**config.mk**
```make
export PLATFORM = ihp-sg13g2
export DESIGN_NAME = toggle_push_tx
export DESIGN_NICKNAME = d
export VERILOG_FILES = /design/src/rtl/toggle_push_tx.sv
export SDC_FILE = /design/constraint.sdc
export NUM_CORES = 1
export LEC_CHECK = 0
export BUFFER_PORTS_ARGS = -buffer_cell sg13g2_buf_2
export CORE_MARGIN = 25
export CORE_UTILIZATION = 35
export DETAILED_ROUTE_END_ITERATION = 16
export PLACE_DENSITY_LB_ADDON = 0.3
export SYNTH_ARGS = -nofsm -noshare
export SYNTH_HDL_FRONTEND = slang
export SYNTH_SLANG_ARGS = --single-unit
```
**constraint.sdc**
```tcl
create_clock -name clk -period 2.45 [get_ports clk]
set_input_delay 0.1225 -clock clk [delete_from_list [all_inputs] [get_ports clk]]
set_output_delay 0.1225 -clock clk [all_outputs]
set_load 0.01 [all_outputs]
```
**src/rtl/toggle_push_tx.sv**
```systemverilog
// Transmit side of a toggle-handshake clock-domain crossing: launches one word per
// xfer_req toggle and waits for the returning xfer_ack toggle before the next.
module toggle_push_tx #(
    parameter int DATAWIDTH = 8,
    parameter int OVERWRITE = 0,
    parameter int CNTWIDTH  = 8,
    parameter int TIMEOUT   = 0
) (
    input  logic                 clk,
    input  logic                 reset_l,
    input  logic                 i_valid,
    output logic                 i_ready,
    input  logic [DATAWIDTH-1:0] i,
    output logic [DATAWIDTH-1:0] xfer,
    output logic                 xfer_req,
    input  logic                 xfer_ack,
    output logic                 busy,
    output logic [CNTWIDTH-1:0]  overwrite_count,
    output logic                 timeout
);
    // state | meaning
    // IDLE  | nothing outstanding; xfer holds the last launched word
    // WAIT  | word on xfer launched, waiting for the far-end ack toggle
    typedef enum logic {IDLE = 1'b0, WAIT = 1'b1} state_t;

    localparam bit OW = (OVERWRITE != 0);
    localparam int TW = (TIMEOUT > 0) ? $clog2(TIMEOUT + 1) : 1;
    localparam logic [TW-1:0] TMAX = TW'(TIMEOUT);

    state_t                 state, state_n;
    logic                   ack_sync1, ack_sync2, ack_prev, ack_pulse;
    logic [DATAWIDTH-1:0]   pend, pend_n;
    logic                   pend_valid, pend_valid_n;
    logic [DATAWIDTH-1:0]   xfer_n, launch_word;
    logic                   req_n, timeout_n;
    logic [CNTWIDTH-1:0]    cnt_n;
    logic [TW-1:0]          timer, timer_n;
    logic                   accept, launch, drop;

    assign ack_pulse = ack_sync2 ^ ack_prev;
    assign i_ready   = OW || (state == IDLE) || !pend_valid;
    assign accept    = i_valid && i_ready;
    assign busy      = (state == WAIT);

    always_ff @(posedge clk) begin
        if (!reset_l) begin
            state           <= IDLE;
            ack_sync1       <= 1'b0;
            ack_sync2       <= 1'b0;
            ack_prev        <= 1'b0;
            pend            <= '0;
            pend_valid      <= 1'b0;
            xfer            <= '0;
            xfer_req        <= 1'b0;
            overwrite_count <= '0;
            timer           <= '0;
            timeout         <= 1'b0;
        end else begin
            state           <= state_n;
            ack_sync1       <= xfer_ack;
            ack_sync2       <= ack_sync1;
            ack_prev        <= ack_sync2;
            pend            <= pend_n;
            pend_valid      <= pend_valid_n;
            xfer            <= xfer_n;
            xfer_req        <= req_n;
            overwrite_count <= cnt_n;
            timer           <= timer_n;
            timeout         <= timeout_n;
        end
    end

    always_comb begin
        state_n      = state;
        pend_n       = pend;
        pend_valid_n = pend_valid;
        xfer_n       = xfer;
        req_n        = xfer_req;
        cnt_n        = overwrite_count;
        timer_n      = timer;
        timeout_n    = timeout;
        launch       = 1'b0;
        launch_word  = i;
        drop         = 1'b0;

        case (state)
            IDLE: begin
                timer_n = '0;
                if (accept) begin
                    launch  = 1'b1;
                    state_n = WAIT;
                end
            end
            WAIT: begin
                if (ack_pulse) begin
                    // A fresh word beats a pending one only in latest-value-wins mode.
                    if (accept && OW) begin
                        launch       = 1'b1;
                        drop         = pend_valid;
                        pend_valid_n = 1'b0;
                    end else if (pend_valid) begin
                        launch       = 1'b1;
                        launch_word  = pend;
                        pend_valid_n = 1'b0;
                    end else if (accept) begin
                        launch = 1'b1;
                    end else begin
                        state_n = IDLE;
                    end
                end else if (accept) begin
                    pend_n       = i;
                    pend_valid_n = 1'b1;
                    drop         = pend_valid;
                end

                if (launch) begin
                    timer_n = '0;
                end else if (timer != TMAX) begin
                    timer_n = timer + 1'b1;
                    if (timer_n == TMAX) timeout_n = 1'b1;
                end
            end
            default: state_n = IDLE;
        endcase

        if (launch) begin
            xfer_n = launch_word;
            req_n  = ~xfer_req;
        end
        if (drop && (overwrite_count != {CNTWIDTH{1'b1}})) cnt_n = overwrite_count + 1'b1;
    end
endmodule
```
==> After elaboration in Yosys (flattened, before gate mapping) <==
Cells that the tools add are included.
{ "word_totals": {"inputBits": 12, "n_memories": 0, "ff_bits": 32, "romBits": 0, "ramBits": 0, "output_inout_bits": 20, "elab_cells": 46, "latch_bits": 0} }
{ "classes": {"muxes": 18, "n_reduce_logical": 8, "bitwise_logic": 6, "div": 0, "order_cmp": 0, "n_eq_ne": 1, "add_sub_neg": 2, "shifts": 0, "n_mul": 0} }
{ "op_table": {"columns": ["op", "count"], "rows": [
  ["$mux 8", 3],
  ["$mux 1", 12],
  ["$add 8x1->8 const B", 1],
  ["$ne 8x8->1 const B", 1],
  ["$pmux 1 s2", 3],
  ["$not 1->1", 5],
  ["$reduce_and 4->1", 1],
  ["$reduce_and 3->1", 1],
  ["$logic_and 1x1->1", 2],
  ["$reduce_and 2->1", 1],
  ["$reduce_bool 2->1", 1],
  ["$add 1x1->1 const B", 1],
  ["$logic_not 1->1", 1],
  ["$logic_or 1x1->1", 1],
  ["$xor 1x1->1", 1]
]} }

==> Longest topological paths before layout <==
Gate-level depths: netlist (run 1).
{ "depth": {"depth_word": 9, "depth_mapped": 5, "ltp_nobuf": 3} }

==> Worst setup path after synthesis (run 1) <==
No wires, ideal clock.
{ "synth_path": {"kind": "reg2reg", "from": "register state (netlist: busy)", "to": "register pend[1]", "t_required_ns": 2.324, "stages_incl_launch_ff": 6, "n_path_buf": 2, "slack_ns": 1.559, "period_less_slack_ns": 0.891, "setup_time_ns": 0.126, "t_arrival_ns": 0.765, "cell_sequence": "dfrbpq_1 > nand3b_1 > buf_2 > buf_2 > or3_2 > a21oi_1"} }
{ "synth_via": {"elab_chain_len": 4} }
{ "synth_lines": {"columns": ["element", "line", "text"], "rows": [
  ["start, declared", "30", "state_t state, state_n;"],
  ["start signal, assigned", "59", "state <= state_n;"],
  ["$not 1->1", null, null],
  ["$logic_or 1x1->1", "41", "assign i_ready = OW || (state == IDLE) || !pend_valid;"],
  ["$logic_and 1x1->1", "42", "assign accept = i_valid && i_ready;"],
  ["$reduce_and 3->1 (no line) (*)", null, null],
  ["end signal, assigned", "63", "pend <= pend_n;"],
  ["end, declared", "32", "logic [DATAWIDTH-1:0] pend, pend_n;"]
]} }
Every way passes the cells marked *; elsewhere a longest branch is shown, timed or not.
A chain may end at the register's enable or synchronous reset.

==> Worst setup path after layout (run 1) <==
{ "layout_path": {"from": "register pend_valid", "to": "register pend[5]"} }
{ "layout_via": {"elab_chain_len": 4} }
{ "layout_lines": {"columns": ["element", "line", "text"], "rows": [
  ["start, declared", "33", "logic pend_valid, pend_valid_n;"],
  ["start signal, assigned", "64", "pend_valid <= pend_valid_n;"],
  ["$logic_not 1->1", "41", null],
  ["$logic_or 1x1->1", "41", null],
  ["$logic_and 1x1->1", "42", null],
  ["$reduce_and 3->1 (no line)", null, null]
]} }
Every way passes these cells.

==> impl_metrics.toml, run 1 <==
[placed_design]
gp_congestion = 0.496
dp_hpwl_microns = 3150
port_buffers = 22

[critical_path]
cp.arrival_ps = 1230
critical_path_class = "flop to flop"
reg2reg_depth = 5
crit_required_ps = 2520
cp-start-kind = "flop"
cp-end-kind = "flop"
cp_max_fo = 7

[yosys]
postSynthCellCount = 128
synthFlopType = "dfrbpq_1"
synth_top_area_frac = 0.510
synth.most_common_cell = "dfrbpq_1"
yosysWarnings = 1
synthTopCellsByArea = "dfrbpq_1 (51%), o21ai_1 (7.7%), a221oi_1 (5.5%)"
synth_commonest_cells = "dfrbpq_1 (22), inv_1 (18), o21ai_1 (18)"
synth_seq_cells = 22
synth_area_leader_cell = "dfrbpq_1"
yosysUniqueCellTypes = 21
ys_seq_area_frac = 0.510
syn_avg_cell_area_sq_um = 16.5
synth_area_sq_mm = 0.00211

[power_and_ir_drop]
ir_drop_uv = 2210
power.density_mw_per_mm2 = 298
seq_power_share = 0.691
swShare = 0.173
clock_power_share = 0.205
pwr-share-comb = 0.104
internal-power_mw = 0.622
p_sw_mw = 0.130
p_leak_nw = 213

[sta]
rsz0062_at_grt = "no"
max_freq_mhz = 858
maxSlewViolCount = 0
hold_viol_final = 0
drv_fanout = 0
skew_ps = 4.15
period_minus_slack_ps = 1170
maxSlewHeadroom = 0.862
period_share = 0.476
finalSetupTns_ps = 0
worst_pin_slew_ps = 345
finalSetupViolCount = 0

[floorplanning]
fp-row-count = 20
ios = 32
die-height_microns = 128
die_w_microns = 128
start_util = 0.364
die_area_sq_mm = 0.0163
core_region_area_sq_mm = 0.00581
tapCellCount = 0

[min_path]
hold_class = "primary input to flop"
hold_depth = 2

[clock_tree]
clock-sinks = 22
holdBufCountCts = 0
cts-buffers-inserted = 5
cts_tree = "done"
cts_root_buffer = "buf_4"
clk_latency_ps = 190
clk_pin_slew_worst_paths_ps = 40
postCtsSetupBuffers = 0
clock_path_buffers = 2
cts_resized = 0
htree_num_levels = 2

[drt]
drt_iter0_drc = 37
vias = 912
postRouteAntennaNets = 0
routed_wl_microns = 3850
vias_per_cell = 5.09
first_pass_iters = 4
drc = 0
wl_per_cell_microns = 21.5

[final_layout]
nNetsFinal = 191
final_util = 0.434
final_layout_size_suffix_gt1_frac = 0.196
synthToLayoutAreaGrowth_pct = 19.2
antenna_cells = 0

[global_route]
antenna_found_initial = 0
grt_pass1_wl_microns = 6020
grt_pass1_vias = 964
globalRouteOverflowTotal = 0
grt_max_degree = 9
track_usage = 0.0345

[run_status]
outcome = "complete, no violations"

[run]
max_cap_viol_count = 0
-- layout by cell type (no fill, tap or decap), drive strengths merged --
| cell | synthesis | final |
|---|---|---|
| a21oi | 12 | 12 |
| mux2 | 1 | 1 |
| and2 | 4 | 4 |
| tielo | 1 | 9 |
| nor2 | 1 | 1 |
| inv | 18 | 20 |
| buf | 18 | 38 |
| xnor2 | 1 | 1 |
| a221oi | 8 | 8 |
| a21o | 1 | 1 |
| nand3b | 9 | 9 |
| nand2b | 3 | 3 |
| xor2 | 1 | 1 |
| dfrbpq | 22 | 22 |
| tiehi | 1 | 22 |
| nand2 | 1 | 1 |
| o21ai | 18 | 18 |
| or3 | 8 | 8 |
-- through the flow --
stage / worst slack [ps] / cell area, sq um / hold WS [ps] / instances / power (mW)
2_1_floorplan: 1560 / 2320 / 214 / 157 / 0.580
3_3_place_gp: 1350 / 2440 / 259 / 172 / 0.602
3_5_place_dp: 1320 / 2440 / 263 / 172 / 0.603
4_1_cts: 1290 / 2520 / 74.4 / 179 / 0.758
5_1_grt: 1190 / 2520 / 62.2 / 179 / 0.785
6_report: 1280 / 2520 / 82.0 / 179 / 0.752
-- flip-flops by register name (all words and copies together), names as in the netlist --
name and cells:
xfer_req 1, xfer 8, busy 1, ack_sync1 1, ack_sync2 1, pend 8
ack_prev 1, pend_valid 1
-- per-layer routing --
layer   vias up  wire (microns)  track usage
Metal1      518               -            -
Metal2      383            2240       0.0934
Metal3       11            1570       0.0498
Metal4        0              37            0
Metal5        -               0            0
-- cell type report --
cell class | count | area (sq um)
Fill cell | 369 | 3290
Clock inverter | 2 | 10.9
Tie cell | 31 | 225
Clock buffer | 5 | 72.6
Timing Repair Buffer | 33 | 279
Inverter | 18 | 98.0
Sequential cell | 22 | 1080
Multi-Input combinational cell | 68 | 757
-- power by group through the flow --
stage / logic, mW / registers [mW] / clock network [mW]
after CTS: 0.0782 / 0.520 / 0.159
after floorplan: 0.0528 / 0.527 / 0
final: 0.0781 / 0.520 / 0.154
after detailed placement: 0.0776 / 0.526 / 0
after global placement: 0.0770 / 0.525 / 0
after global routing: 0.0886 / 0.522 / 0.175
-- worst max-delay path, cell delays in order (launching register included) --
cell	delay, ps
dfrbpq_1	230
nand3b_1	270
buf_1	160
buf_1	130
or3_2	180
a21oi_1	70
-- final timing paths --
kind	start	end	slack, ps
min reg2reg	ack_sync1	ack_sync2	270
max reg2reg	pend_valid	pend[5]	1280
min	xfer_ack	ack_sync1	80
max	pend_valid	pend[5]	1280
-- kinds of logic (layout without fill, tap and decap cells) --
logic type,after synthesis,count (layout),share of synthesized area
other,2,31,0.00687
muxes,1,1,0.00858
DFF,22,22,0.510
xor gates and xnor gates,2,2,0.0137
and+or+nand+nor,26,26,0.146
buffers and inverters,36,58,0.125
AOI/OAI and AO/OA,39,39,0.190
Power figures use the tool's default switching activity.
==> run 2, diff against run 1 <==
==> constraint.sdc (replaced) <==
create_clock -name clk -period 1.1 [get_ports clk]
set_input_delay 0.055 -clock clk [delete_from_list [all_inputs] [get_ports clk]]
set_output_delay 0.055 -clock clk [all_outputs]
set_load 0.01 [all_outputs]
==> impl_metrics.toml, run 2 (same netlist as run 1, synthesis figures left out) <==
[run_status]
outcome = "complete, no violations"

[power_and_ir_drop]
seq_power_share = 0.691
pwr-share-comb = 0.105
p_leak_nw = 212
p_sw_mw = 0.288
power_mw = 1.67
ir_drop_uv = 1940
swShare = 0.172
power.density_mw_per_mm2 = 660
internal-power_mw = 1.39
clock_power_share = 0.204

[final_layout]
mostFrequentLayoutCells = "buf_2 (24), dfrbpq_1 (22), tiehi (22), inv_1 (20), o21ai_1 (18)"
antenna_cells = 0
multiInputGateArea_sq_um = 757
final_layout_size_suffix_gt1_frac = 0.204
seq_area_sq_mm = 0.00108
synthToLayoutAreaGrowth_pct = 20.1
nNetsFinal = 193
reg_top3 = "pend (8), xfer (8)"
n_fill_cell = 361
final_common_cell = "buf_2"

[clock_tree]
htree_num_levels = 2
holdBufCountCts = 0
clk_pin_slew_worst_paths_ps = 40
clk_latency_ps = 190
clock-sinks = 22
postCtsSetupBuffers = 0
cts-buffers-inserted = 5
clock_path_buffers = 2
cts_tree = "done"
cts_root_buffer = "buf_4"
cts_resized = 0

[global_route]
grt_max_degree = 9
antenna_found_initial = 0
grt_pass1_wl_microns = 6110
track_usage = 0.0342
grt_pass1_vias = 986
globalRouteOverflowTotal = 0

[placed_design]
dp_hpwl_microns = 3200
gp_congestion = 0.494
port_buffers = 22

[critical_path]
cp-end-kind = "flop"
crit_required_ps = 1140
cp.arrival_ps = 1030
r2r-start = "ack_sync2"
startpoint = "ack_sync2"
critical_path_class = "flop to flop"
cp-start-kind = "flop"
reg2reg_depth = 3
r2r_end = "xfer[2]"
r2r_slack_ps = 110
cp_max_fo = 8

[min_path]
hold_path_end = "ack_sync1"
hold_class = "primary input to flop"
hold_start = "xfer_ack"
hold_depth = 2

[floorplanning]
die_area_sq_mm = 0.0163
start_util = 0.364
ios = 32
die-height_microns = 128
die_w_microns = 128
fp-row-count = 20
tapCellCount = 0
core_region_area_sq_mm = 0.00581

[sta]
drv_fanout = 0
period_minus_slack_ps = 992
rsz0062_at_grt = "no"
finalSetupTns_ps = 0
maxSlewHeadroom = 0.862
finalSetupViolCount = 0
skew_ps = 4.23
period_share = 0.902
maxSlewViolCount = 0
max_freq_mhz = 1010
hold_viol_final = 0
worst_pin_slew_ps = 345

[drt]
first_pass_iters = 4
vias_per_cell = 5.09
postRouteAntennaNets = 0
drt_iter0_drc = 19
wl_per_cell_microns = 21.0
vias = 922
routed_wl_microns = 3800
drc = 0

[run]
max_cap_viol_count = 0
## run 2: changes by cell type in the layout (fill, tap and decap cells not counted), sizes merged
cell  previous run  this run
buf             38        40
## run 2: worst max-delay path: stages, from the launching register on
cell	delay, ps
dfrbpq_1	210
xnor2_1	160
o21ai_1	330
a221oi_1	150
## run 2: metal layers
layer / wire (microns) / track usage
Metal2: 2080 / 0.0887
Metal3: 1660 / 0.0523
Metal4: 63 / 0
Metal5: 0 / 0
## run 2: area by class of cell
cell class | count | area share
multi-input combinational | 68 | 0.298
clock buffer | 5 | 0.0286
tie | 31 | 0.0886
clock inverter | 2 | 0.00429
sequential | 22 | 0.425
inverter | 18 | 0.0386
timing repair buffer | 35 | 0.117
## run 2: how the worst max path moves through the flow
stage	to	depth (start not counted)
CTS	pend[5]	5
finish	xfer[2]	3
floorplan	pend[1]	5
global route	xfer[7]	5
detailed placement	pend[5]	5
global placement	pend[5]	5
## run 2: per-stage QoR
step / instances / util / cell area, sq um / setup WS (ps) / hold WS (ps)
final: 181 / 0.437 / 2540 / 108 / 17.3
after floorplan: 157 / - / 2320 / 209 / 146
after global routing: 181 / 0.437 / 2540 / 19.7 / 8.44
after detailed placement: 174 / 0.423 / 2450 / 95.6 / 214
after CTS: 181 / 0.437 / 2540 / 82.8 / 12.1
after global placement: 174 / 0.423 / 2450 / 147 / 215
## run 2: power by group through the flow
stage          Clock [mW]  Combinational [mW]  Sequential [mW]
2_1_floorplan           0               0.118             1.17
6_report            0.342               0.175             1.16
4_1_cts             0.359               0.175             1.16
3_3_place_gp            0               0.173             1.17
5_1_grt             0.395               0.200             1.16
3_5_place_dp            0               0.175             1.17
==> run 3, diff against run 2 <==
--- a/config.mk
+++ b/config.mk
@@ -6,7 +6,6 @@
 export NUM_CORES = 1
 export LEC_CHECK = 0
 export BUFFER_PORTS_ARGS = -buffer_cell sg13g2_buf_2
-export CORE_MARGIN = 25
 export CORE_UTILIZATION = 35
 export DETAILED_ROUTE_END_ITERATION = 16
 export PLACE_DENSITY_LB_ADDON = 0.3
==> impl_metrics.toml, run 3 (same netlist as run 1, synthesis figures left out) <==
[run_status]
outcome = "complete, no violations"

[drt]
first_pass_iters = 4
drt_iter0_drc = 27
postRouteAntennaNets = 0
vias = 945
vias_per_cell = 5.14
wl_per_cell_microns = 19.3
routed_wl_microns = 3560
drc = 0

[critical_path]
path_cells = "xnor2_1 -> a21o_1 -> buf_2 -> mux2_1"
cp_max_fo = 8
cpPeakStageDelay_ps = 220
path_delay_family = "flip-flops"
cp.buffers_inverters = 1
crit_required_ps = 1170
cpMaxStageDelayCell = "dfrbpq_1"
cp.arrival_ps = 1040
cp-end-kind = "flop"
critical_path_class = "flop to flop"
r2r_slack_ps = 140
cp-start-kind = "flop"

[final_layout]
final_layout_size_suffix_gt1_frac = 0.201
final_common_cell = "buf_2"
final_util = 0.440
mostFrequentLayoutCells = "buf_2 (24), dfrbpq_1 (22), tiehi (22), inv_1 (20), o21ai_1 (18)"
nNetsFinal = 196
reg_top3 = "pend (8), xfer (8)"
antenna_cells = 0
synthToLayoutAreaGrowth_pct = 21.5

[power_and_ir_drop]
internal-power_mw = 1.39
p_leak_nw = 210
ir_drop_uv = 2350
clock_power_share = 0.203
pwr-share-comb = 0.107
power_mw = 1.68
seq_power_share = 0.690
p_sw_mw = 0.289
swShare = 0.172
power.density_mw_per_mm2 = 654

[clock_tree]
clk_latency_ps = 190
cts-buffers-inserted = 5
clock_path_buffers = 2
cts_resized = 0
cts_tree = "done"
clk_pin_slew_worst_paths_ps = 40
htree_num_levels = 2
clock-sinks = 22
cts_root_buffer = "buf_4"

[min_path]
hold_class = "primary input to flop"

[global_route]
track_usage = 0.0414
antenna_found_initial = 0
grt_pass1_wl_microns = 5690
grt_pass1_vias = 998
grt_max_degree = 9
globalRouteOverflowTotal = 0

[sta]
hold_slack_ps = 46.5
period_minus_slack_ps = 965
hold_viol_final = 0
maxSlewHeadroom = 0.895
finalSetupTns_ps = 0
drv_fanout = 0
period_share = 0.877
finalSetupViolCount = 0
rsz0062_at_grt = "no"
skew_ps = 4.85
worst_pin_slew_ps = 262
max_freq_mhz = 1040
maxSlewViolCount = 0

[placed_design]
gp_congestion = 0.501
dp_hpwl_microns = 2930
port_buffers = 22

[floorplanning]
core_region_area_sq_mm = 0.00584
ios = 32
fp-row-count = 20
die_w_microns = 113
die_area_sq_mm = 0.0127
tapCellCount = 0
start_util = 0.362
die-height_microns = 113

[run]
max_cap_viol_count = 0
-- run 3: changes by cell type in the layout (fill, tap and decap cells not counted) --
cell	before	now
buf_1	11	13
dlygate4sd3_1	0	1
-- run 3: path summary, 6_finish.rpt --
path | start | endpoint | cells past startpoint
worst max-delay path | ack_sync2 | xfer_req | 4
worst min-delay path | reset_l | xfer[7] | 3
worst max register to register | ack_sync2 | xfer_req | 4
worst min register to register | ack_sync1 | ack_sync2 | 1
-- run 3: layer usage --
metal | track usage | up-vias | routed length (microns) | share of wire
Metal1 | - | 523 | - | -
Metal3 | 0.0671 | 11 | 1640 | 0.46
Metal2 | 0.103 | 411 | 1860 | 0.52
Metal5 | 0 | - | 0 | 0
Metal4 | 0 | 0 | 56 | 0.016
-- run 3: stage by stage --
stage               area (sq um)  setup slack [ps]  cells
floorplan                   2320               209    157
finish                      2570               135    184
global route                2570              28.2    184
global placement            2470               186    176
detailed placement          2470               155    176
CTS                         2550               140    183
-- run 3: what timing repair did --
item | 4_1_cts | 5_1_grt
setup buffers | 0 | 0
hold buffers | 0 | 1
endpoints found under the hold margin | 0 | 1
-- run 3: cell type report --
type | count | area [sq um]
fillers | 374 | 3270
flip-flops and latches | 22 | 1080
multi-input cells | 68 | 757
repair buffers | 38 | 328
tie cells | 31 | 225
inverters | 18 | 98.0
clock buffers | 5 | 72.6
clock inverters | 2 | 10.9
-- run 3: worst reg2reg max path, stage by stage (launching register included) --
cell and delay, ps:
dfrbpq_1 220, xnor2_1 180, a21o_1 170, buf_2 120, mux2_1 170
-- run 3: power groups by stage --
stage               registers [mW]  logic [mW]  clock network [mW]
floorplan                     1.17       0.118                   0
global placement              1.17       0.173                   0
detailed placement            1.17       0.175                   0
CTS                           1.16       0.176               0.358
global route                  1.16       0.203               0.389
finish                        1.16       0.179               0.342
